This design was run with modified .lib files in place of the original ASAP7 PDK's. Gate delays, capacitances and power were changed (see the excerpt below), so these are not the results of the original ASAP7. The PDK's .lef, .gds and wire RC files are unchanged.

**src/rtl/adc_acq_scheduler.sv**
```systemverilog
// Periodic ADC acquisition scheduler: paces trigger pulses and forwards
// host commands to the ADC SPI manager with priority and holdoff.
module adc_acq_scheduler #(
    parameter int CNT_W   = 32,
    parameter int OVR_W   = 16,
    parameter int HOLDOFF = 2
) (
    input  logic             aclk,
    input  logic             areset,
    input  logic             start,
    input  logic             stop,
    input  logic [CNT_W-1:0] cfg_period,
    input  logic [CNT_W-1:0] cfg_num_samples,
    input  logic             adc_ready,
    output logic             trigger_acq,
    input  logic [31:0]      s_axis_cmd_tdata,
    input  logic             s_axis_cmd_tvalid,
    output logic             s_axis_cmd_tready,
    output logic [31:0]      m_axis_cmd_tdata,
    output logic             m_axis_cmd_tvalid,
    input  logic             m_axis_cmd_tready,
    input  logic             sample_valid,
    output logic             running,
    output logic             done,
    output logic [CNT_W-1:0] sample_count,
    output logic [OVR_W-1:0] overrun_count
);

    localparam logic [1:0] IDLE  = 2'd0;
    localparam logic [1:0] RUN   = 2'd1;
    localparam logic [1:0] DRAIN = 2'd2;
    localparam int HW = (HOLDOFF < 1) ? 1 : $clog2(HOLDOFF + 1);

    logic [1:0]       state_q, state_d;
    logic [CNT_W-1:0] period_q, period_d;
    logic [CNT_W-1:0] nsamp_q, nsamp_d;
    logic [CNT_W-1:0] pcnt_q, pcnt_d;
    logic [CNT_W-1:0] trig_cnt_q, trig_cnt_d;
    logic [CNT_W-1:0] smp_cnt_q, smp_cnt_d;
    logic [OVR_W-1:0] ovr_q, ovr_d;
    logic             tick_due_q, tick_due_d;
    logic             cmd_full_q, cmd_full_d;
    logic [31:0]      cmd_data_q, cmd_data_d;
    logic             mvalid_q, mvalid_d;
    logic [HW-1:0]    hold_q, hold_d;

    logic             hold_ok, cmd_elig, m_valid, m_hs, s_rdy, s_hs;
    logic             trig, wrap, issue, drain_done;
    logic [CNT_W-1:0] period_clamp;

    assign hold_ok      = (hold_q == '0);
    assign cmd_elig     = cmd_full_q & adc_ready & hold_ok;
    assign m_valid      = mvalid_q | cmd_elig;
    assign m_hs         = m_valid & m_axis_cmd_tready;
    assign s_rdy        = ~cmd_full_q & ~areset;
    assign s_hs         = s_axis_cmd_tvalid & s_rdy;
    // A buffered command always outranks a pending tick.
    assign trig         = (state_q == RUN) & tick_due_q & adc_ready
                        & hold_ok & ~cmd_full_q;
    assign wrap         = (state_q == RUN) & (pcnt_q == period_q - CNT_W'(1));
    assign issue        = trig | (cmd_elig & ~mvalid_q);
    assign drain_done   = (state_q == DRAIN) & (smp_cnt_q == trig_cnt_q);
    assign period_clamp = (cfg_period < CNT_W'(2)) ? CNT_W'(2) : cfg_period;

    assign trigger_acq       = trig;
    assign s_axis_cmd_tready = s_rdy;
    assign m_axis_cmd_tvalid = m_valid;
    assign m_axis_cmd_tdata  = cmd_data_q;
    assign running           = (state_q != IDLE);
    assign done              = drain_done;
    assign sample_count      = smp_cnt_q;
    assign overrun_count     = ovr_q;

    always_comb begin
        state_d    = state_q;
        period_d   = period_q;
        nsamp_d    = nsamp_q;
        pcnt_d     = pcnt_q;
        trig_cnt_d = trig_cnt_q;
        smp_cnt_d  = smp_cnt_q;
        ovr_d      = ovr_q;
        tick_due_d = tick_due_q;
        cmd_full_d = cmd_full_q;
        cmd_data_d = cmd_data_q;
        mvalid_d   = m_valid & ~m_axis_cmd_tready;
        hold_d     = hold_q;

        if (issue)
            hold_d = HW'(HOLDOFF);
        else if (!hold_ok)
            hold_d = hold_q - HW'(1);

        if (m_hs)
            cmd_full_d = 1'b0;
        if (s_hs) begin
            cmd_full_d = 1'b1;
            cmd_data_d = s_axis_cmd_tdata;
        end

        if (state_q != IDLE && sample_valid)
            smp_cnt_d = smp_cnt_q + CNT_W'(1);

        unique case (state_q)
            IDLE: begin
                pcnt_d = period_q - CNT_W'(1);
                if (start && !stop) begin
                    period_d   = period_clamp;
                    nsamp_d    = cfg_num_samples;
                    pcnt_d     = period_clamp - CNT_W'(1);
                    trig_cnt_d = '0;
                    smp_cnt_d  = '0;
                    ovr_d      = '0;
                    tick_due_d = 1'b0;
                    state_d    = RUN;
                end
            end
            RUN: begin
                pcnt_d = wrap ? '0 : pcnt_q + CNT_W'(1);
                if (trig)
                    tick_due_d = 1'b0;
                if (wrap) begin
                    tick_due_d = 1'b1;
                    // Ticks are never queued; a missed one is only counted.
                    if (tick_due_q && !trig && ovr_q != '1)
                        ovr_d = ovr_q + OVR_W'(1);
                end
                if (trig) begin
                    trig_cnt_d = trig_cnt_q + CNT_W'(1);
                    if (nsamp_q != '0 && trig_cnt_d == nsamp_q)
                        state_d = DRAIN;
                end
                if (stop) begin
                    tick_due_d = 1'b0;
                    state_d    = DRAIN;
                end
                if (state_d != RUN)
                    pcnt_d = period_q - CNT_W'(1);
            end
            DRAIN: begin
                pcnt_d = period_q - CNT_W'(1);
                if (drain_done)
                    state_d = IDLE;
            end
            default: state_d = IDLE;
        endcase
    end

    always_ff @(posedge aclk) begin
        if (areset) begin
            state_q    <= IDLE;
            period_q   <= CNT_W'(2);
            nsamp_q    <= '0;
            pcnt_q     <= CNT_W'(1);
            trig_cnt_q <= '0;
            smp_cnt_q  <= '0;
            ovr_q      <= '0;
            tick_due_q <= 1'b0;
            cmd_full_q <= 1'b0;
            cmd_data_q <= '0;
            mvalid_q   <= 1'b0;
            hold_q     <= '0;
        end else begin
            state_q    <= state_d;
            period_q   <= period_d;
            nsamp_q    <= nsamp_d;
            pcnt_q     <= pcnt_d;
            trig_cnt_q <= trig_cnt_d;
            smp_cnt_q  <= smp_cnt_d;
            ovr_q      <= ovr_d;
            tick_due_q <= tick_due_d;
            cmd_full_q <= cmd_full_d;
            cmd_data_q <= cmd_data_d;
            mvalid_q   <= mvalid_d;
            hold_q     <= hold_d;
        end
    end

endmodule
```
**config.mk**
```make
export PLATFORM = asap7
export DESIGN_NAME = adc_acq_scheduler
export DESIGN_NICKNAME = d
export VERILOG_FILES = /design/src/rtl/adc_acq_scheduler.sv
export SDC_FILE = /design/constraint.sdc
export NUM_CORES = 1
export LEC_CHECK = 0
export BUFFER_PORTS_ARGS = -buffer_cell BUFx2_ASAP7_75t_R
export CAP_MARGIN = 20
export CORE_AREA = 0.5 0.5 29.1 20.7
export CORNER = WC
export CTS_CLUSTER_DIAMETER = 5
export DETAILED_ROUTE_END_ITERATION = 16
export DIE_AREA = 0 0 29.6 21.2
export PLACE_DENSITY_LB_ADDON = 0.1
export SLEW_MARGIN = 10
export SYNTH_ARGS = -nofsm -noshare
export SYNTH_HDL_FRONTEND = slang
export SYNTH_SLANG_ARGS = --single-unit
export WC_NLDM_LIB_FILES = /design/modified/asap7sc7p5t_AO_RVT_SS_nldm_211120.lib /design/modified/asap7sc7p5t_INVBUF_RVT_SS_nldm_220122.lib /design/modified/asap7sc7p5t_OA_RVT_SS_nldm_211120.lib /design/modified/asap7sc7p5t_SIMPLE_RVT_SS_nldm_211120.lib /design/modified/asap7sc7p5t_SEQ_RVT_SS_nldm_220123.lib
```
**constraint.sdc**
```tcl
# times in ps, capacitances in fF
create_clock -name aclk -period 2770 [get_ports aclk]
set_clock_uncertainty 10 [all_clocks]
set_input_delay 277 -clock aclk [delete_from_list [all_inputs] [get_ports aclk]]
set_output_delay 277 -clock aclk [all_outputs]
set_load 3 [all_outputs]
```
**asap7_excerpts/config.mk**
```make
# Excerpt of asap7/config.mk
# A value set with ?= is a default, which the design's own settings replace.
export DONT_USE_CELLS          = *x1p*_ASAP7* *xp*_ASAP7*
export DONT_USE_CELLS          += SDF* ICG*
export PLACE_DENSITY ?= 0.60
export MIN_ROUTING_LAYER       ?= M2
export MIN_CLK_ROUTING_LAYER   ?= M4
export MAX_ROUTING_LAYER       ?= M7
```
**asap7_excerpts/tech.lef**
```lef
# Excerpt of asap7/lef/asap7_tech_1x_201209.lef
LAYER M1
  TYPE ROUTING ;
  DIRECTION VERTICAL ;
  PITCH 0.036 ;
  WIDTH 0.018 ;
END M1
LAYER M2
  TYPE ROUTING ;
  DIRECTION HORIZONTAL ;
  WIDTH 0.018 ;
  PITCH 0.045 0.036 ;
END M2
LAYER M3
  TYPE ROUTING ;
  DIRECTION VERTICAL ;
  PITCH 0.036 ;
  WIDTH 0.018 ;
END M3
LAYER M4
  TYPE ROUTING ;
  DIRECTION HORIZONTAL ;
  PITCH 0.048 ;
  WIDTH 0.024 ;
END M4
LAYER M5
  TYPE ROUTING ;
  DIRECTION VERTICAL ;
  PITCH 0.048 ;
  WIDTH 0.024 ;
END M5
LAYER M6
  TYPE ROUTING ;
  DIRECTION HORIZONTAL ;
  PITCH 0.064 ;
  WIDTH 0.032 ;
END M6
LAYER M7
  TYPE ROUTING ;
  DIRECTION VERTICAL ;
  PITCH 0.064 ;
  WIDTH 0.032 ;
  TYPE ROUTING ;
  DIRECTION VERTICAL ;
END M7
# Excerpt of asap7/lef/asap7sc7p5t_28_R_1x_220121a.lef
SITE asap7sc7p5t
  CLASS CORE ;
  SIZE 0.054 BY 0.270 ;
END asap7sc7p5t
```
**asap7_excerpts/setRC.tcl**
```tcl
# Excerpt of asap7/setRC.tcl
# kohm/um and fF/um, for estimates until the routed wires are extracted.
set_layer_rc -layer M2 -resistance 4.62311E-02 -capacitance 1.84542E-01
set_layer_rc -layer M3 -resistance 3.63251E-02 -capacitance 1.53955E-01
set_layer_rc -layer M4 -resistance 2.03083E-02 -capacitance 1.89434E-01
set_layer_rc -layer M5 -resistance 1.93005E-02 -capacitance 1.71593E-01
set_layer_rc -layer M6 -resistance 1.18619E-02 -capacitance 1.76146E-01
set_layer_rc -layer M7 -resistance 1.25311E-02 -capacitance 1.47030E-01
set_wire_rc -signal -resistance 3.23151E-02 -capacitance 1.73323E-01
set_wire_rc -clock -resistance 5.13971E-02 -capacitance 1.44549E-01
```
**asap7_excerpts/modified/cells.lib**
```liberty
/* modified .lib (not the original values) */
/* An excerpt, not the whole library; the values are the modified ones that the flow read. Cells:
   for some kinds of gate, the type with the most total area after synthesis of the first run. It
   also covers part of the worst setup path after layout of the first run. Some of that path's arcs
   have their delay table, with only the index points near the path's slews and loads. Where several
   tables fit an arc's edges, the slowest sets its delay; tables that set no delay on this path are
   left out. The other tables are samples, cut to their first index points. All files have the units
   and conditions of the first. Other cells, attributes and tables are omitted. */
/* /design/modified/asap7sc7p5t_AO_RVT_SS_nldm_211120.lib (modified) */
library (asap7sc7p5t_AO_RVT_SS_nldm_211120) {
  delay_model : table_lookup;
  capacitive_load_unit (1,ff);
  leakage_power_unit : "1pW";
  time_unit : "1ps";
  voltage_unit : "1V";
  nom_voltage : 0.63;
  lu_table_template (delay_template_7x7_x1) {
    variable_1 : input_net_transition;
    variable_2 : total_output_net_capacitance;
  }
  power_lut_template (power_template_7x7_x1) {
    variable_1 : input_transition_time;
    variable_2 : total_output_net_capacitance;
  }
  cell (AO21x1_ASAP7_75t_R) {
    area : 0.08748;
    leakage_power () {
      value : 2967.76;
    }
    pin (Y) {
      direction : output;
      function : "(A1 * A2) + (B)";
      max_capacitance : 46.08;
      internal_power () {
        related_pin : "B";
        when : "(!A1 * !A2)";
        rise_power (power_template_7x7_x1) {
          index_1 ("5, 10");
          index_2 ("0.72, 1.44");
          values ( \
            "0.114769, 0.118534", \
            "0.111444, 0.115355" \
          );
        }
      }
    }
    pin (A1) {
      direction : input;
      capacitance : 0.524796;
    }
    pin (A2) {
      direction : input;
      capacitance : 0.538817;
    }
    pin (B) {
      direction : input;
      capacitance : 0.539724;
    }
  }
  cell (AO221x1_ASAP7_75t_R) {
    area : 0.1458;
    pin (Y) {
      direction : output;
      function : "(A1 * A2) + (B1 * B2) + (C)";
      max_capacitance : 46.08;
      timing () {
        related_pin : "B1";
        timing_sense : positive_unate;
        timing_type : combinational;
        when : "(A1 * !A2 * B2 * !C)";
        cell_rise (delay_template_7x7_x1) {
          index_1 ("80, 160");
          index_2 ("0.72, 1.44");
          values ( \
            "77.3412, 85.8221", \
            "98.1593, 107.056" \
          );
        }
      }
    }
    pin (A1) {
      direction : input;
      capacitance : 0.445898;
    }
    pin (A2) {
      direction : input;
      capacitance : 0.412761;
    }
    pin (B1) {
      direction : input;
      capacitance : 0.493329;
    }
    pin (B2) {
      direction : input;
      capacitance : 0.460082;
    }
    pin (C) {
      direction : input;
      capacitance : 0.456853;
    }
  }
}
/* /design/modified/asap7sc7p5t_INVBUF_RVT_SS_nldm_220122.lib (modified) */
library (asap7sc7p5t_INVBUF_RVT_SS_nldm_211120) {
  lu_table_template (delay_template_7x7_x1) {
    variable_1 : input_net_transition;
    variable_2 : total_output_net_capacitance;
  }
  cell (BUFx2_ASAP7_75t_R) {
    area : 0.0729;
    leakage_power () {
      value : 3319.18;
    }
    pin (Y) {
      direction : output;
      function : "A";
      max_capacitance : 92.16;
      timing () {
        related_pin : "A";
        timing_sense : positive_unate;
        timing_type : combinational;
        cell_rise (delay_template_7x7_x1) {
          index_1 ("20, 40, 80");
          index_2 ("5.76, 11.52, 23.04");
          values ( \
            "65.0179, 92.1185, 145.77", \
            "74.9279, 101.907, 155.572", \
            "90.1056, 117.275, 170.764" \
          );
        }
      }
    }
    pin (A) {
      direction : input;
      capacitance : 0.62806;
    }
  }
  cell (INVx1_ASAP7_75t_R) {
    area : 0.04374;
    leakage_power () {
      value : 862.733;
    }
    pin (Y) {
      direction : output;
      function : "!A";
      max_capacitance : 46.08;
      timing () {
        related_pin : "A";
        timing_sense : negative_unate;
        timing_type : combinational;
        cell_rise (delay_template_7x7_x1) {
          index_1 ("5, 10");
          index_2 ("0.72, 1.44");
          values ( \
            "13.9104, 20.4726", \
            "16.3877, 22.9951" \
          );
        }
      }
    }
    pin (A) {
      direction : input;
      capacitance : 0.590341;
    }
  }
}
/* /design/modified/asap7sc7p5t_OA_RVT_SS_nldm_211120.lib (modified) */
library (asap7sc7p5t_OA_RVT_SS_nldm_211120) {
  lu_table_template (delay_template_7x7_x1) {
    variable_1 : input_net_transition;
    variable_2 : total_output_net_capacitance;
  }
  cell (OA211x2_ASAP7_75t_R) {
    area : 0.11664;
    leakage_power () {
      value : 4983.28;
    }
    pin (Y) {
      direction : output;
      function : "(A1 * B * C) + (A2 * B * C)";
      max_capacitance : 92.16;
    }
    pin (A1) {
      direction : input;
      capacitance : 0.538496;
    }
    pin (A2) {
      direction : input;
      capacitance : 0.57287;
    }
    pin (B) {
      direction : input;
      capacitance : 0.434281;
    }
    pin (C) {
      direction : input;
      capacitance : 0.446436;
    }
  }
  cell (OAI21x1_ASAP7_75t_R) {
    area : 0.11664;
    pin (Y) {
      direction : output;
      function : "(!A1 * !A2) + (!B)";
      max_capacitance : 46.08;
      timing () {
        related_pin : "A2";
        timing_sense : negative_unate;
        timing_type : combinational;
        cell_fall (delay_template_7x7_x1) {
          index_1 ("20, 40, 80");
          index_2 ("0.72, 1.44");
          values ( \
            "20.2919, 24.82", \
            "25.6843, 30.9116", \
            "33.5028, 40.3107" \
          );
        }
      }
    }
    pin (A1) {
      direction : input;
      capacitance : 1.22361;
    }
    pin (A2) {
      direction : input;
      capacitance : 1.0405;
    }
    pin (B) {
      direction : input;
      capacitance : 1.3894;
    }
  }
}
/* /design/modified/asap7sc7p5t_SIMPLE_RVT_SS_nldm_211120.lib (modified) */
library (asap7sc7p5t_SIMPLE_RVT_SS_nldm_211120) {
  lu_table_template (delay_template_7x7_x1) {
    variable_1 : input_net_transition;
    variable_2 : total_output_net_capacitance;
  }
  power_lut_template (power_template_7x7_x1) {
    variable_1 : input_transition_time;
    variable_2 : total_output_net_capacitance;
  }
  cell (AND3x1_ASAP7_75t_R) {
    area : 0.08748;
    leakage_power () {
      value : 1945.06;
    }
    pin (Y) {
      direction : output;
      function : "(A * B * C)";
      max_capacitance : 46.08;
    }
    pin (A) {
      direction : input;
      capacitance : 0.471854;
    }
    pin (B) {
      direction : input;
      capacitance : 0.439574;
    }
    pin (C) {
      direction : input;
      capacitance : 0.438895;
    }
  }
  cell (AND4x1_ASAP7_75t_R) {
    area : 0.10206;
    pin (Y) {
      direction : output;
      function : "(A * B * C * D)";
      max_capacitance : 46.08;
      timing () {
        related_pin : "B";
        timing_sense : positive_unate;
        timing_type : combinational;
        cell_rise (delay_template_7x7_x1) {
          index_1 ("20, 40, 80, 160, 320");
          index_2 ("0.72, 1.44, 2.88, 5.76");
          values ( \
            "79.3234, 91.0612, 110.594, 145.472", \
            "87.8507, 99.3183, 118.815, 153.654", \
            "102.466, 114.372, 134.359, 169.455", \
            "124.948, 137.082, 157.413, 193.094", \
            "158.87, 171.918, 192.835, 229.223" \
          );
        }
      }
    }
    pin (A) {
      direction : input;
      capacitance : 0.475632;
    }
    pin (B) {
      direction : input;
      capacitance : 0.439409;
    }
    pin (C) {
      direction : input;
      capacitance : 0.436286;
    }
    pin (D) {
      direction : input;
      capacitance : 0.452774;
    }
  }
  cell (NAND2x1_ASAP7_75t_R) {
    area : 0.08748;
    leakage_power () {
      value : 1162.69;
    }
    pin (Y) {
      direction : output;
      function : "(!A) + (!B)";
      max_capacitance : 46.08;
      timing () {
        related_pin : "B";
        timing_sense : negative_unate;
        timing_type : combinational;
        cell_fall (delay_template_7x7_x1) {
          index_1 ("80, 160");
          index_2 ("2.88, 5.76, 11.52, 23.04");
          values ( \
            "68.7417, 96.3142, 140.21, 225.197", \
            "90.2601, 128.587, 185.091, 271.624" \
          );
        }
      }
    }
    pin (A) {
      direction : input;
      capacitance : 0.971144;
    }
    pin (B) {
      direction : input;
      capacitance : 0.970666;
    }
  }
  cell (NOR2x1_ASAP7_75t_R) {
    area : 0.08748;
    leakage_power () {
      value : 2475.13;
    }
    pin (Y) {
      direction : output;
      function : "(!A * !B)";
      max_capacitance : 46.08;
      timing () {
        related_pin : "A";
        timing_sense : negative_unate;
        timing_type : combinational;
        cell_rise (delay_template_7x7_x1) {
          index_1 ("5, 10, 20");
          index_2 ("0.72, 1.44, 2.88");
          values ( \
            "14.9208, 19.8964, 29.739", \
            "16.6672, 21.6797, 31.5628", \
            "19.6904, 24.7403, 34.6835" \
          );
        }
      }
    }
    pin (A) {
      direction : input;
      capacitance : 0.836782;
    }
    pin (B) {
      direction : input;
      capacitance : 0.850532;
    }
  }
  cell (OR3x1_ASAP7_75t_R) {
    area : 0.08748;
    leakage_power () {
      value : 2295.32;
    }
    pin (Y) {
      direction : output;
      function : "(A) + (B) + (C)";
      max_capacitance : 46.08;
    }
    pin (A) {
      direction : input;
      capacitance : 0.477786;
    }
    pin (B) {
      direction : input;
      capacitance : 0.444486;
    }
    pin (C) {
      direction : input;
      capacitance : 0.444939;
    }
  }
  cell (OR3x2_ASAP7_75t_R) {
    area : 0.10206;
    pin (Y) {
      direction : output;
      function : "(A) + (B) + (C)";
      max_capacitance : 92.16;
      timing () {
        related_pin : "C";
        timing_sense : positive_unate;
        timing_type : combinational;
        cell_rise (delay_template_7x7_x1) {
          index_1 ("40, 80, 160");
          index_2 ("1.44, 2.88");
          values ( \
            "51.7994, 59.2918", \
            "66.2364, 73.9823", \
            "86.2192, 94.3809" \
          );
        }
      }
    }
    pin (A) {
      direction : input;
      capacitance : 0.478274;
    }
    pin (B) {
      direction : input;
      capacitance : 0.442621;
    }
    pin (C) {
      direction : input;
      capacitance : 0.468318;
    }
  }
  cell (XNOR2x2_ASAP7_75t_R) {
    area : 0.16038;
    leakage_power () {
      value : 3706.35;
    }
    pin (Y) {
      direction : output;
      function : "(A * B) + (!A * !B)";
      max_capacitance : 92.16;
      timing () {
        related_pin : "A";
        timing_sense : positive_unate;
        timing_type : combinational;
        when : "B";
        cell_rise (delay_template_7x7_x1) {
          index_1 ("5, 10");
          index_2 ("1.44, 2.88");
          values ( \
            "33.8372, 40.0819", \
            "35.2415, 41.4883" \
          );
        }
      }
      internal_power () {
        related_pin : "B";
        when : "!A";
        rise_power (power_template_7x7_x1) {
          index_1 ("5, 10");
          index_2 ("1.44, 2.88");
          values ( \
            "0.531359, 0.53894", \
            "0.526497, 0.533918" \
          );
        }
      }
    }
    pin (A) {
      direction : input;
      capacitance : 1.04654;
    }
    pin (B) {
      direction : input;
      capacitance : 0.996198;
    }
  }
}
/* /design/modified/asap7sc7p5t_SEQ_RVT_SS_nldm_220123.lib (modified) */
library (asap7sc7p5t_SEQ_RVT_SS_nldm_220123) {
  lu_table_template (delay_template_7x7) {
    variable_1 : input_net_transition;
    variable_2 : total_output_net_capacitance;
  }
  power_lut_template (passive_power_template_7x1) {
    variable_1 : input_transition_time;
  }
  cell (DFFHQNx1_ASAP7_75t_R) {
    area : 0.2916;
    leakage_power () {
      value : 4753.84;
    }
    pin (QN) {
      direction : output;
      function : "IQN";
      max_capacitance : 46.08;
      timing () {
        related_pin : "CLK";
        timing_sense : non_unate;
        timing_type : rising_edge;
        cell_rise (delay_template_7x7) {
          index_1 ("20, 40");
          index_2 ("2.88, 5.76, 11.52");
          values ( \
            "141.788, 173.462, 230.452", \
            "151.984, 183.653, 240.651" \
          );
        }
      }
    }
    pin (CLK) {
      direction : input;
      capacitance : 0.486835;
      internal_power () {
        when : "(!D * !QN)";
        fall_power (passive_power_template_7x1) {
          index_1 ("5, 10");
          values ( \
            "0.622797, 0.619895" \
          );
        }
      }
    }
    pin (D) {
      direction : input;
      capacitance : 0.571951;
    }
    ff (IQN,IQNN) {
      clocked_on : "CLK";
      next_state : "!D";
    }
  }
}
```
# results with the modified .lib
=== Use of the excerpt's cells after synthesis of the first run ===
{| class="wikitable"
|+ Instances and area
! cell !! number !! area of all instances (sq um)
|-
| DFFHQNx1 || 215 || 62.694
|-
| XNOR2x2 || 112 || 17.963
|-
| AO21x1 || 149 || 13.035
|-
| OR3x1 || 141 || 12.335
|-
| NAND2x1 || 118 || 10.323
|-
| OA211x2 || 87 || 10.148
|-
| INVx1 || 207 || 9.054
|-
| BUFx2 || 116 || 8.456
|-
| AND3x1 || 70 || 6.124
|-
| NOR2x1 || 58 || 5.074
|-
| OAI21x1 || 38 || 4.432
|-
| AND4x1 || 41 || 4.184
|-
| AO221x1 || 27 || 3.937
|-
| OR3x2 || 1 || 0.102
|-
| other types (23) || 497 || 58.072
|-
| total || 1877 || 225.932
|}

=== Worst setup path after layout of the first run, arc by arc ===
Loads are pin plus wire capacitance. Wire resistance can move a delay away from a plain table lookup.

* Path kind: flip-flop to flip-flop
* Launch clock arrival: 220.2 ps

{| class="wikitable"
|+ Arcs
! cell !! arc !! transitions !! input wire delay (ps) !! slew at the input (ps) !! load (fF) !! arc delay (ps)
|-
| DFFHQNx1 || CLK to QN || rise to rise || 0.0 || 24.9 || 5.49 || 172.8
|-
| AND4x1 || B to Y || rise to rise || 0.3 || 144.1 || 0.70 || 120.1
|-
| BUFx2 || A to Y || rise to rise || 0.1 || 44.9 || 19.33 || 137.1
|-
| AND3x2 || A to Y || rise to rise || 5.9 || 219.7 || 15.32 || 239.4
|-
| AND3x1 || A to Y || rise to rise || 4.8 || 225.3 || 4.73 || 180.4
|-
| OR3x2 || C to Y || rise to rise || 0.4 || 143.0 || 1.06 || 79.8
|-
| AND5x1 || E to Y || rise to rise || 0.1 || 25.8 || 0.59 || 110.2
|-
| AND4x1 || B to Y || rise to rise || 0.0 || 44.3 || 3.21 || 124.4
|-
| NAND2x1 || B to Y || rise to fall || 0.2 || 103.4 || 9.91 || 137.6
|-
| BUFx2 || A to Y || fall to fall || 1.5 || 198.9 || 16.93 || 162.2
|-
| NAND2x1 || A to Y || fall to rise || 2.8 || 144.9 || 0.63 || 78.0
|-
| AO221x1 || B1 to Y || rise to rise || 0.0 || 82.8 || 1.15 || 83.1
|-
| OAI21x1 || A2 to Y || rise to fall || 0.1 || 44.4 || 0.95 || 28.3
|}

* Arrival: 1889.7 ps
* Required time: 2956.4 ps
* Slack: 1066.7 ps

# results with the modified .lib
==> results of run 1 <==
[per-stage QoR]
step / util [%] / setup WS (ps)
4_1_cts: 44.6 / 1087
3_3_place_gp: 41.7 / 1129
5_1_grt: 44.6 / 1019
3_5_place_dp: 41.7 / 1102
2_1_floorplan: - / 1503
6_report: 44.6 / 1067
[power groups by stage]
| stage | sequential, mW | clock (mW) | combinational (mW) |
|---|---|---|---|
| global placement | 0.117 | 0 | 0.0557 |
| floorplan | 0.115 | 0 | 0.0477 |
| finish | 0.113 | 0.119 | 0.0563 |
| detailed placement | 0.117 | 0 | 0.0556 |
| global route | 0.114 | 0.123 | 0.0583 |
| CTS | 0.113 | 0.120 | 0.0558 |
[state kept, by name, summed over array words and instances, names as in the netlist]
name / cells
tick_due_q: 1
m_axis_cmd_tdata: 32
trig_cnt_q: 32
mvalid_q: 1
cmd_full_q: 1
nsamp_q: 32
sample_count: 32
overrun_count: 16
period_q: 32
state_q: 2
pcnt_q: 32
hold_q: 2
[worst max-delay path: stages, from the launching register on]
cell	delay, ps
DFFHQNx1	173
AND4x1	120
BUFx2	137
AND3x2	239
AND3x1	180
OR3x2	80
AND5x1	110
AND4x1	124
NAND2x1	138
BUFx2	162
NAND2x1	78
AO221x1	83
OAI21x1	28
[per-layer routing]
layer	up-vias	routed length (um)
M1	6841	-
M2	10200	2970
M3	1303	2550
M4	210	862
M5	4	172
M6	0	1
M7	-	0
[synth_stat cells, drive strengths merged]
cell type,number
OR5,27
AOI22,6
OAI22,11
AO31,1
NOR2,58
OA222,1
AOI211,11
AO21,149
DFFHQN,215
OR2,71
BUF,132
XOR2,55
NOR3,12
AO221,27
AND4,41
NAND2,118
AND3,71
AO32,27
NAND3,9
OA21,57
OR3,142
AOI221,7
INV,207
XNOR2,112
AND2,67
OA211,87
AND5,17
AO22,9
AOI21,46
OR4,44
OA22,2
OAI21,38
[worst paths after layout]
check                                     end  slack (ps)  cells past startpoint
max                   pcnt_q[19]$_SDFFE_PP0P_        1067                     12
min          m_axis_cmd_tdata[8]$_SDFFE_PP0P_          88                      2
max reg2reg           pcnt_q[19]$_SDFFE_PP0P_        1067                     12
min reg2reg    overrun_count[15]$_SDFFE_PP0P_         136                      1
[logic make-up (layout without fill, tap and decap cells)]
kind of cell | after synthesis | count (layout) | synth area share, %
compound gates | 479 | 479 | 23.7
xor+xnor | 167 | 167 | 11.9
buf+inv | 339 | 495 | 8.42
flops | 215 | 215 | 27.7
simple gates | 677 | 677 | 28.3
[layout by cell type (no fill, tap or decap), types with 12 or more instances in the layout]
master / netlist / routed
AND2x2: 67 / 67
AND3x1: 70 / 70
AND4x1: 41 / 41
AND5x1: 14 / 14
AO21x1: 149 / 148
AO221x1: 27 / 27
AO32x1: 27 / 27
AOI21x1: 46 / 46
BUFx16f: 0 / 32
BUFx2: 116 / 207
DFFHQNx1: 215 / 213
INVx1: 207 / 206
NAND2x1: 118 / 118
NOR2x1: 58 / 58
NOR3x1: 12 / 12
OA211x2: 87 / 87
OA21x2: 57 / 57
OAI21x1: 38 / 38
OR2x2: 71 / 71
OR3x1: 141 / 141
OR4x1: 44 / 44
OR5x1: 27 / 27
XNOR2x2: 112 / 112
XOR2x2: 55 / 55
[area by class of cell]
cell class	instances	area share, %
Multi-Input combinational cell	1323	56.7
Sequential cell	215	24.7
Clock buffer	48	5.24
Inverter	207	3.59
Timing Repair Buffer	221	6.53
Clock inverter	19	1.11
Tap cell	186	2.13
==> impl_metrics.env, run 1 <==
export IMPL_grt_pass1_wl_um=9420
export IMPL_finalNetCount=2109
export IMPL_cap_violations=0
export IMPL_timing_hold_ws_ps=88.1
export IMPL_grt_util_m2_pct=33.4
export IMPL_fmax_ghz=0.587
export IMPL_ios=189
export IMPL_busiest_layer="M2"
export IMPL_p_total_mw=0.288
export IMPL_crit_start="period_q[1]$_SDFFE_PP1P_"
export IMPL_vias_per_cell=8.36
export IMPL_yosys_warnings=1
export IMPL_switching_share_pct=26.3
export IMPL_drv_slew=0
export IMPL_first_iter_violations=503
export IMPL_cts_tree="done"
export IMPL_syn_to_final_growth_pct=12.5
export IMPL_die_y_um=21.2
export IMPL_die_x_um=29.6
export IMPL_finalSetupViolations=0
export IMPL_ff_latch_area_um2=62.7
export IMPL_multi_input_area_um2=144
export IMPL_drt_pass1_iterations=4
export IMPL_wl_per_cell_um=2.95
export IMPL_synth_seq_area_share_pct=27.7
export IMPL_synth_distinct_cells=37
export IMPL_fin_tns_setup_ps=0
export IMPL_yosysTopAreaCellShare_pct=27.7
export IMPL_ir_drop_uv=417
export IMPL_nFillCells=3014
export IMPL_r2r_start="period_q[1]$_SDFFE_PP1P_"
export IMPL_antenna_left=0
export IMPL_cts_sinks=215
export IMPL_cp_max_fo=26
export IMPL_status="complete, no violations"
export IMPL_intPower_mw=0.207
export IMPL_min_from="s_axis_cmd_tdata[8]"
export IMPL_dp_cells=2150
export IMPL_clockRootBuffer="BUFx8"
export IMPL_start_util_pct=39.7
export IMPL_place_congestion=0.608
export IMPL_tightest_slew_ps=275
export IMPL_crit_type="reg2reg"
export IMPL_combPwrFrac_pct=19.5
export IMPL_critPathRequiredTime_ps=2956
export IMPL_fp_row_count=74
export IMPL_synth_fp_nets=1981
export IMPL_netlist_area_um2=226
export IMPL_switchingPower_mw=0.0758
export IMPL_routed_wl_um=6550
export IMPL_coreArea_um2=570
export IMPL_clockBufferDepth=3
export IMPL_grtUsageTotal_pct=12.1
export IMPL_netlist_instances=1877
export IMPL_drive_gt1_share_pct=36.9
export IMPL_synth_top_area_cell="DFFHQNx1"
export IMPL_finalHoldViolations=0
export IMPL_cts_made_buffers=37
export IMPL_hp_class="in2reg"
export IMPL_die_area_um2=628
export IMPL_drc_errors=0
export IMPL_grt_use_m4_pct=5.36
export IMPL_start_kind="register"
export IMPL_cts_resized=0
export IMPL_clock_power_share_pct=41.1
export IMPL_relSlewSlack_pct=14.1
export IMPL_grt_pass1_vias=16000
export IMPL_pwr_share_seq_pct=39.3
export IMPL_insertedDiodeCount=0
export IMPL_synth_avg_cell_area_um2=0.120
export IMPL_path_clk_slew_ps=29
export IMPL_cp_data_arrival_time_ps=1890
export IMPL_synth_seq_cells=215
export IMPL_postCtsSetupBuffers=0
export IMPL_finalCritPeriodShare_pct=61.5
export IMPL_postLayoutCellArea_um2=254
export IMPL_placed_area_um2=238
export IMPL_dpl_hpwl_um=4790
export IMPL_synthTopCellsByArea="DFFHQNx1, XNOR2x2, AO21x1"
export IMPL_rsz0062_at_grt="no"
export IMPL_cp_end_kind="register"
export IMPL_ctsHoldBuffers=0
export IMPL_pwr_density_cell_nw_per_um2=1130
export IMPL_grt_max_degree=57
export IMPL_clock_latency_ps=223
export IMPL_leakage_nw=5370
export IMPL_layout_min_cycle_time_ps=1703
export IMPL_htree_levels=2
export IMPL_dr_total_vias=18600
export IMPL_portBuffers=188
export IMPL_grt_overflow_total=0
export IMPL_use_m3_pct=19.2
export IMPL_fin_cells=2219
(Power assumes the default switching activity.)
==> run 2: changes to the inputs <==
==> constraint.sdc (replaced) <==
# times in ps, capacitances in fF
create_clock -name aclk -period 1506 [get_ports aclk]
set_clock_uncertainty 10 [all_clocks]
set_input_delay 150.6 -clock aclk [delete_from_list [all_inputs] [get_ports aclk]]
set_output_delay 150.6 -clock aclk [all_outputs]
set_load 3 [all_outputs]
# results with the modified .lib
==> run 2 against run 1 <==
Register-to-register slack got worse by 1000 ps. Sequential power increased by 83%. Core utilization increased by 1.8 points. Clock power increased by 86%. Largest power group unchanged. Power increased by 85%. Largest cell class unchanged. Setup slack got worse by 1000 ps.
==> impl_metrics.env, run 2 (synthesis results as in run 1) <==
export IMPL_status="complete, no violations"
export IMPL_mostFrequentLayoutCells="BUFx2, DFFHQNx1, INVx1"
export IMPL_insertedDiodeCount=0
export IMPL_fin_tns_setup_ps=0
export IMPL_finalCritPeriodShare_pct=96.5
export IMPL_place_ws_ps=80.5
export IMPL_drc_errors=0
export IMPL_die_y_um=21.2
export IMPL_relSlewSlack_pct=15.6
export IMPL_cts_resized=0
export IMPL_cp_data_arrival_time_ps=1605
export IMPL_cts_made_buffers=39
export IMPL_crit_type="reg2reg"
export IMPL_coreArea_um2=570
export IMPL_p_total_mw=0.532
export IMPL_min_from="cfg_period[18]"
export IMPL_ios=189
export IMPL_nFillCells=2963
export IMPL_leakage_nw=5630
export IMPL_layout_min_cycle_time_ps=1453
export IMPL_fin_cells=2348
export IMPL_tightest_slew_ps=270
export IMPL_antenna_left=0
export IMPL_clock_latency_ps=216
export IMPL_cp_max_fo=13
export IMPL_drt_pass1_iterations=4
export IMPL_cap_violations=0
export IMPL_grt_pass1_wl_um=9640
export IMPL_cp_end_kind="register"
export IMPL_cts_sinks=215
export IMPL_place_congestion=0.627
export IMPL_path_clk_slew_ps=23
export IMPL_syn_to_final_growth_pct=17.1
export IMPL_pwr_density_cell_nw_per_um2=2010
export IMPL_clockBufferDepth=3
export IMPL_htree_levels=2
export IMPL_hp_class="in2reg"
export IMPL_grt_overflow_total=0
export IMPL_dp_cells=2174
export IMPL_rsz0062_at_grt="no"
export IMPL_first_iter_violations=402
export IMPL_ir_drop_uv=944
export IMPL_portBuffers=188
export IMPL_grt_pass1_vias=16700
export IMPL_start_util_pct=39.7
export IMPL_die_x_um=29.6
export IMPL_wl_per_cell_um=2.84
export IMPL_routed_wl_um=6670
export IMPL_finalNetCount=2237
export IMPL_die_area_um2=628
export IMPL_grtUsageTotal_pct=12.4
export IMPL_drive_gt1_share_pct=40.5
export IMPL_clockRootBuffer="BUFx8"
export IMPL_cts_tree="done"
export IMPL_dpl_hpwl_um=4780
export IMPL_fp_row_count=74
export IMPL_start_kind="register"
export IMPL_hold_path_depth=2
export IMPL_finalHoldViolations=0
export IMPL_postCtsSetupBuffers=0
export IMPL_finalWorstSetupSlack_ps=53.2
export IMPL_vias_per_cell=8.13
export IMPL_fmax_ghz=0.688
export IMPL_grt_max_degree=61
export IMPL_drv_slew=0
export IMPL_r2r_start="period_q[0]$_SDFFE_PP0P_"
export IMPL_crit_start="period_q[0]$_SDFFE_PP0P_"
export IMPL_layout_commonest_cell="BUFx2"
export IMPL_rr_worst_depth=9
export IMPL_critPathRequiredTime_ps=1658
export IMPL_finalSetupViolations=0
export IMPL_dr_total_vias=19100
run 2: cell count changes in the layout (fill, tap and decap cells not counted), moves of 3 or more:
| cell | previous run | this run |
|---|---|---|
| BUFx10 | 10 | 7 |
| BUFx6f | 1 | 4 |
| BUFx2 | 207 | 330 |
| INVx1 | 206 | 209 |
run 2: timing repair:
action / CTS / global route
hold endpoints to repair: 74 / 25
hold buffers: 77 / 25
setup endpoints to repair: 0 / 0
run 2: per-layer routing:
layer	wire (um)	track usage [%]	up-vias
M7	0	0	-
M6	0	0	0
M5	154	2.20	2
M4	757	4.25	197
M3	2690	20.3	1271
M2	3070	34.6	10500
M1	-	-	7098
run 2: final timing paths:
| path | to | slack (ps) |
|---|---|---|
| worst min register to register | overrun_count[15]$_SDFFE_PP0P_ | 137 |
| worst min-delay path | period_q[18]$_SDFFE_PP0P_ | 10 |
| worst max-delay path | overrun_count[14]$_SDFFE_PP0P_ | 53 |
| worst max register to register | overrun_count[14]$_SDFFE_PP0P_ | 53 |
run 2: worst max-delay path: stages, from the launching register on:
cell and delay (ps):
DFFHQNx1 167, AND4x1 156, AND3x2 167, AND3x1 165
OR3x2 83, AND4x1 83, AND5x2 98, AND5x2 173
AND3x1 186, AO32x1 107
run 2: metrics by stage:
step / cell area [um^2] / hold slack [ps] / utilization (%)
2_1_floorplan: 226 / 126 / -
3_3_place_gp: 240 / 135 / 42.1
3_5_place_dp: 240 / 134 / 42.1
4_1_cts: 262 / 0.485 / 46.1
5_1_grt: 264 / 0.0209 / 46.4
6_report: 264 / 10.1 / 46.4
run 2: cell type report:
cell class / instances / area (um^2) / area share, %
multi-input cells: 1323 / 144 / 54.5
flip-flops and latches: 215 / 62.7 / 23.7
repair buffers: 347 / 26.0 / 9.81
clock buffers: 49 / 13.7 / 5.19
inverters: 207 / 9.13 / 3.45
well taps: 186 / 5.42 / 2.05
clock inverters: 21 / 3.28 / 1.24
run 2: power by group:
part / internal [mW] / switching [mW] / total [mW]
sequential: 0.197 / 0.00947 / 0.207
clock: 0.132 / 0.0883 / 0.221
combinational: 0.0568 / 0.0437 / 0.105
total: 0.385 / 0.141 / 0.532
==> run 3: changes to the inputs <==
--- a/config.mk
+++ b/config.mk
@@ -7,11 +7,10 @@
 export LEC_CHECK = 0
 export BUFFER_PORTS_ARGS = -buffer_cell BUFx2_ASAP7_75t_R
 export CAP_MARGIN = 20
-export CORE_AREA = 0.5 0.5 29.1 20.7
+export CORE_AREA = 0.5 0.5 24.4 24.6
 export CORNER = WC
-export CTS_CLUSTER_DIAMETER = 5
 export DETAILED_ROUTE_END_ITERATION = 16
-export DIE_AREA = 0 0 29.6 21.2
+export DIE_AREA = 0 0 24.9 25.1
 export PLACE_DENSITY_LB_ADDON = 0.1
 export SLEW_MARGIN = 10
 export SYNTH_ARGS = -nofsm -noshare
# results with the modified .lib
==> run 3 against run 2 <==
Setup slack improved by 0.68 ps. Routed wire length decreased by 4.0%. Combinational power decreased by 4%. Maximum frequency about the same. Die area decreased by 0.40%. Clock power decreased by 52%. Global-route usage decreased by 0.55 points. Critical endpoint is now pcnt_q[15]$_SDFFE_PP0P_. Critical path depth increased by 4. Via count decreased by 4.3%. Clock-buffer cell count decreased by 29. Worst hold slack improved by 1.3 ps. Non-clock buffer count decreased by 79.
==> impl_metrics.env, run 3 (synthesis results as in run 1) <==
export IMPL_rr_worst_depth=13
export IMPL_die_area_um2=625
export IMPL_place_congestion=0.614
export IMPL_switchingPower_mw=0.107
export IMPL_cts_sinks=215
export IMPL_cp_data_arrival_time_ps=1592
export IMPL_finalSetupViolations=0
export IMPL_clock_power_share_pct=25.6
export IMPL_crit_type="reg2reg"
export IMPL_vias_per_cell=8.25
export IMPL_reg2reg_to="pcnt_q[15]$_SDFFE_PP0P_"
export IMPL_dpl_hpwl_um=4660
export IMPL_combPwrFrac_pct=24.5
export IMPL_start_kind="register"
export IMPL_hp_class="in2reg"
export IMPL_cap_violations=0
export IMPL_drt_pass1_iterations=4
export IMPL_worst_path_most_repeated_cell="AND4x1"
export IMPL_nFillCells=2982
export IMPL_relSlewSlack_pct=10.9
export IMPL_antenna_left=0
export IMPL_finalHoldViolations=0
export IMPL_fp_row_count=89
export IMPL_r2r_start="period_q[1]$_SDFFE_PP1P_"
export IMPL_grt_overflow_total=0
export IMPL_hold_path_depth=2
export IMPL_leakage_nw=5120
export IMPL_postCtsSetupBuffers=0
export IMPL_dr_total_vias=18300
export IMPL_timing_hold_ws_ps=11.5
export IMPL_tightest_slew_ps=285
export IMPL_clock_latency_ps=192
export IMPL_finalCritPeriodShare_pct=96.4
export IMPL_critPathRequiredTime_ps=1646
export IMPL_ir_drop_uv=700
export IMPL_fin_tns_setup_ps=0
export IMPL_hold_path_end="nsamp_q[3]$_SDFFE_PP0P_"
export IMPL_postLayoutCellArea_um2=247
export IMPL_grtUsageTotal_pct=11.9
export IMPL_grt_pass1_vias=16200
export IMPL_drc_errors=0
export IMPL_die_x_um=24.9
export IMPL_path_cells="AND4x1 > BUFx3 > AND4x1 > BUFx3 > AND4x1 > AOI211x1 > AND5x1 > AND4x1 > NAND2x1 > BUFx3 > AND3x1 > AO21x1 > AO21x1"
export IMPL_min_from="cfg_num_samples[3]"
export IMPL_cts_tree="done"
export IMPL_cts_resized=0
export IMPL_routed_wl_m3_um=3290
export IMPL_finalNetCount=2133
export IMPL_syn_to_final_growth_pct=9.43
export IMPL_layout_commonest_cell="BUFx2"
export IMPL_placed_area_um2=239
export IMPL_clockBufferDepth=3
export IMPL_switching_share_pct=26.0
export IMPL_rsz0062_at_grt="no"
export IMPL_ctsHoldBuffers=34
export IMPL_wl_per_cell_um=2.89
export IMPL_fin_cells=2214
export IMPL_grt_max_degree=72
export IMPL_cp_end_kind="register"
export IMPL_pwr_density_cell_nw_per_um2=1670
export IMPL_htree_levels=1
export IMPL_routed_wl_um=6410
export IMPL_dp_cells=2154
export IMPL_die_y_um=25.1
export IMPL_slowest_stage="DFFHQNx1"
export IMPL_cts_made_buffers=14
export IMPL_wl_m4_um=503
export IMPL_drv_slew=0
export IMPL_critical_path_max_stage_delay_ps=181
export IMPL_intPower_mw=0.300
export IMPL_layout_min_cycle_time_ps=1452
export IMPL_pwr_share_seq_pct=49.9
export IMPL_m2_length_um=2430
export IMPL_status="complete, no violations"
export IMPL_insertedDiodeCount=0
export IMPL_fmax_ghz=0.689
export IMPL_coreArea_um2=572
export IMPL_cp_max_fo=25
export IMPL_ios=189
export IMPL_mostFrequentLayoutCells="BUFx2, DFFHQNx1, INVx1"
export IMPL_clockRootBuffer="BUFx8"
export IMPL_path_clk_slew_ps=39
export IMPL_drive_gt1_share_pct=37.1
export IMPL_portBuffers=188
export IMPL_first_iter_violations=408
export IMPL_start_util_pct=39.5
export IMPL_r2r_setup_slack_ps=54
export IMPL_grt_pass1_wl_um=9360
## run 3: cell count changes in the layout (fill, tap and decap cells not counted), sizes merged
cell / delta
BUF: -108
INV: -13
CKINVDC: -5
## run 3: worst max-delay path by stage
stage	start	to	slack, ps	depth (start not counted)
2_1_floorplan	trig_cnt_q[7]$_SDFFE_PP0P_	pcnt_q[30]$_SDFFE_PP0P_	239	13
3_3_place_gp	period_q[1]$_SDFFE_PP1P_	pcnt_q[15]$_SDFFE_PP0P_	95	13
3_5_place_dp	period_q[1]$_SDFFE_PP1P_	pcnt_q[15]$_SDFFE_PP0P_	83	13
4_1_cts	period_q[1]$_SDFFE_PP1P_	overrun_count[14]$_SDFFE_PP0P_	69	11
5_1_grt	period_q[1]$_SDFFE_PP1P_	overrun_count[14]$_SDFFE_PP0P_	10	11
6_report	period_q[1]$_SDFFE_PP1P_	pcnt_q[15]$_SDFFE_PP0P_	54	13
## run 3: power groups by stage
stage | clock (mW) | combinational (mW) | sequential, mW
2_1_floorplan | 0 | 0.0846 | 0.211
3_3_place_gp | 0 | 0.0990 | 0.213
3_5_place_dp | 0 | 0.0991 | 0.213
4_1_cts | 0.107 | 0.101 | 0.206
5_1_grt | 0.111 | 0.105 | 0.206
6_report | 0.105 | 0.101 | 0.206
## run 3: critical path: cells and delay by family, from the launching register on
family | cells | cell delay, ps
AND/OR/NAND/NOR | 7 | 737
flip-flops | 1 | 181
AO/OA/AOI/OAI | 3 | 135
buffers and inverters | 3 | 329
## run 3: layout make-up
class | count | area [um^2] | area share [%]
Tap cell | 178 | 5.19 | 2.10
Clock inverter | 3 | 0.612 | 0.248
Multi-Input combinational cell | 1323 | 144 | 58.3
Timing Repair Buffer | 268 | 20.1 | 8.13
Clock buffer | 20 | 5.28 | 2.13
Inverter | 207 | 9.13 | 3.69
Sequential cell | 215 | 62.7 | 25.4
## run 3: routing by layer
layer  vias up  part of all wire, %  GRT usage [%]
M7           -                0.062         0.0796
M1        6868                    -              -
M3        1071                   51           25.6
M4         173                  7.9           2.55
M5           4                  2.9           2.41
M2       10200                   38           26.6
M6           2                    0              0
## run 3: metrics by stage
step	setup WS [ps]	util, %	total power, mW
floorplan	239	-	0.295
global placement	95.1	41.7	0.312
detailed placement	82.7	41.7	0.312
CTS	69.0	43.2	0.413
global route	9.58	43.2	0.421
finish	53.8	43.2	0.412
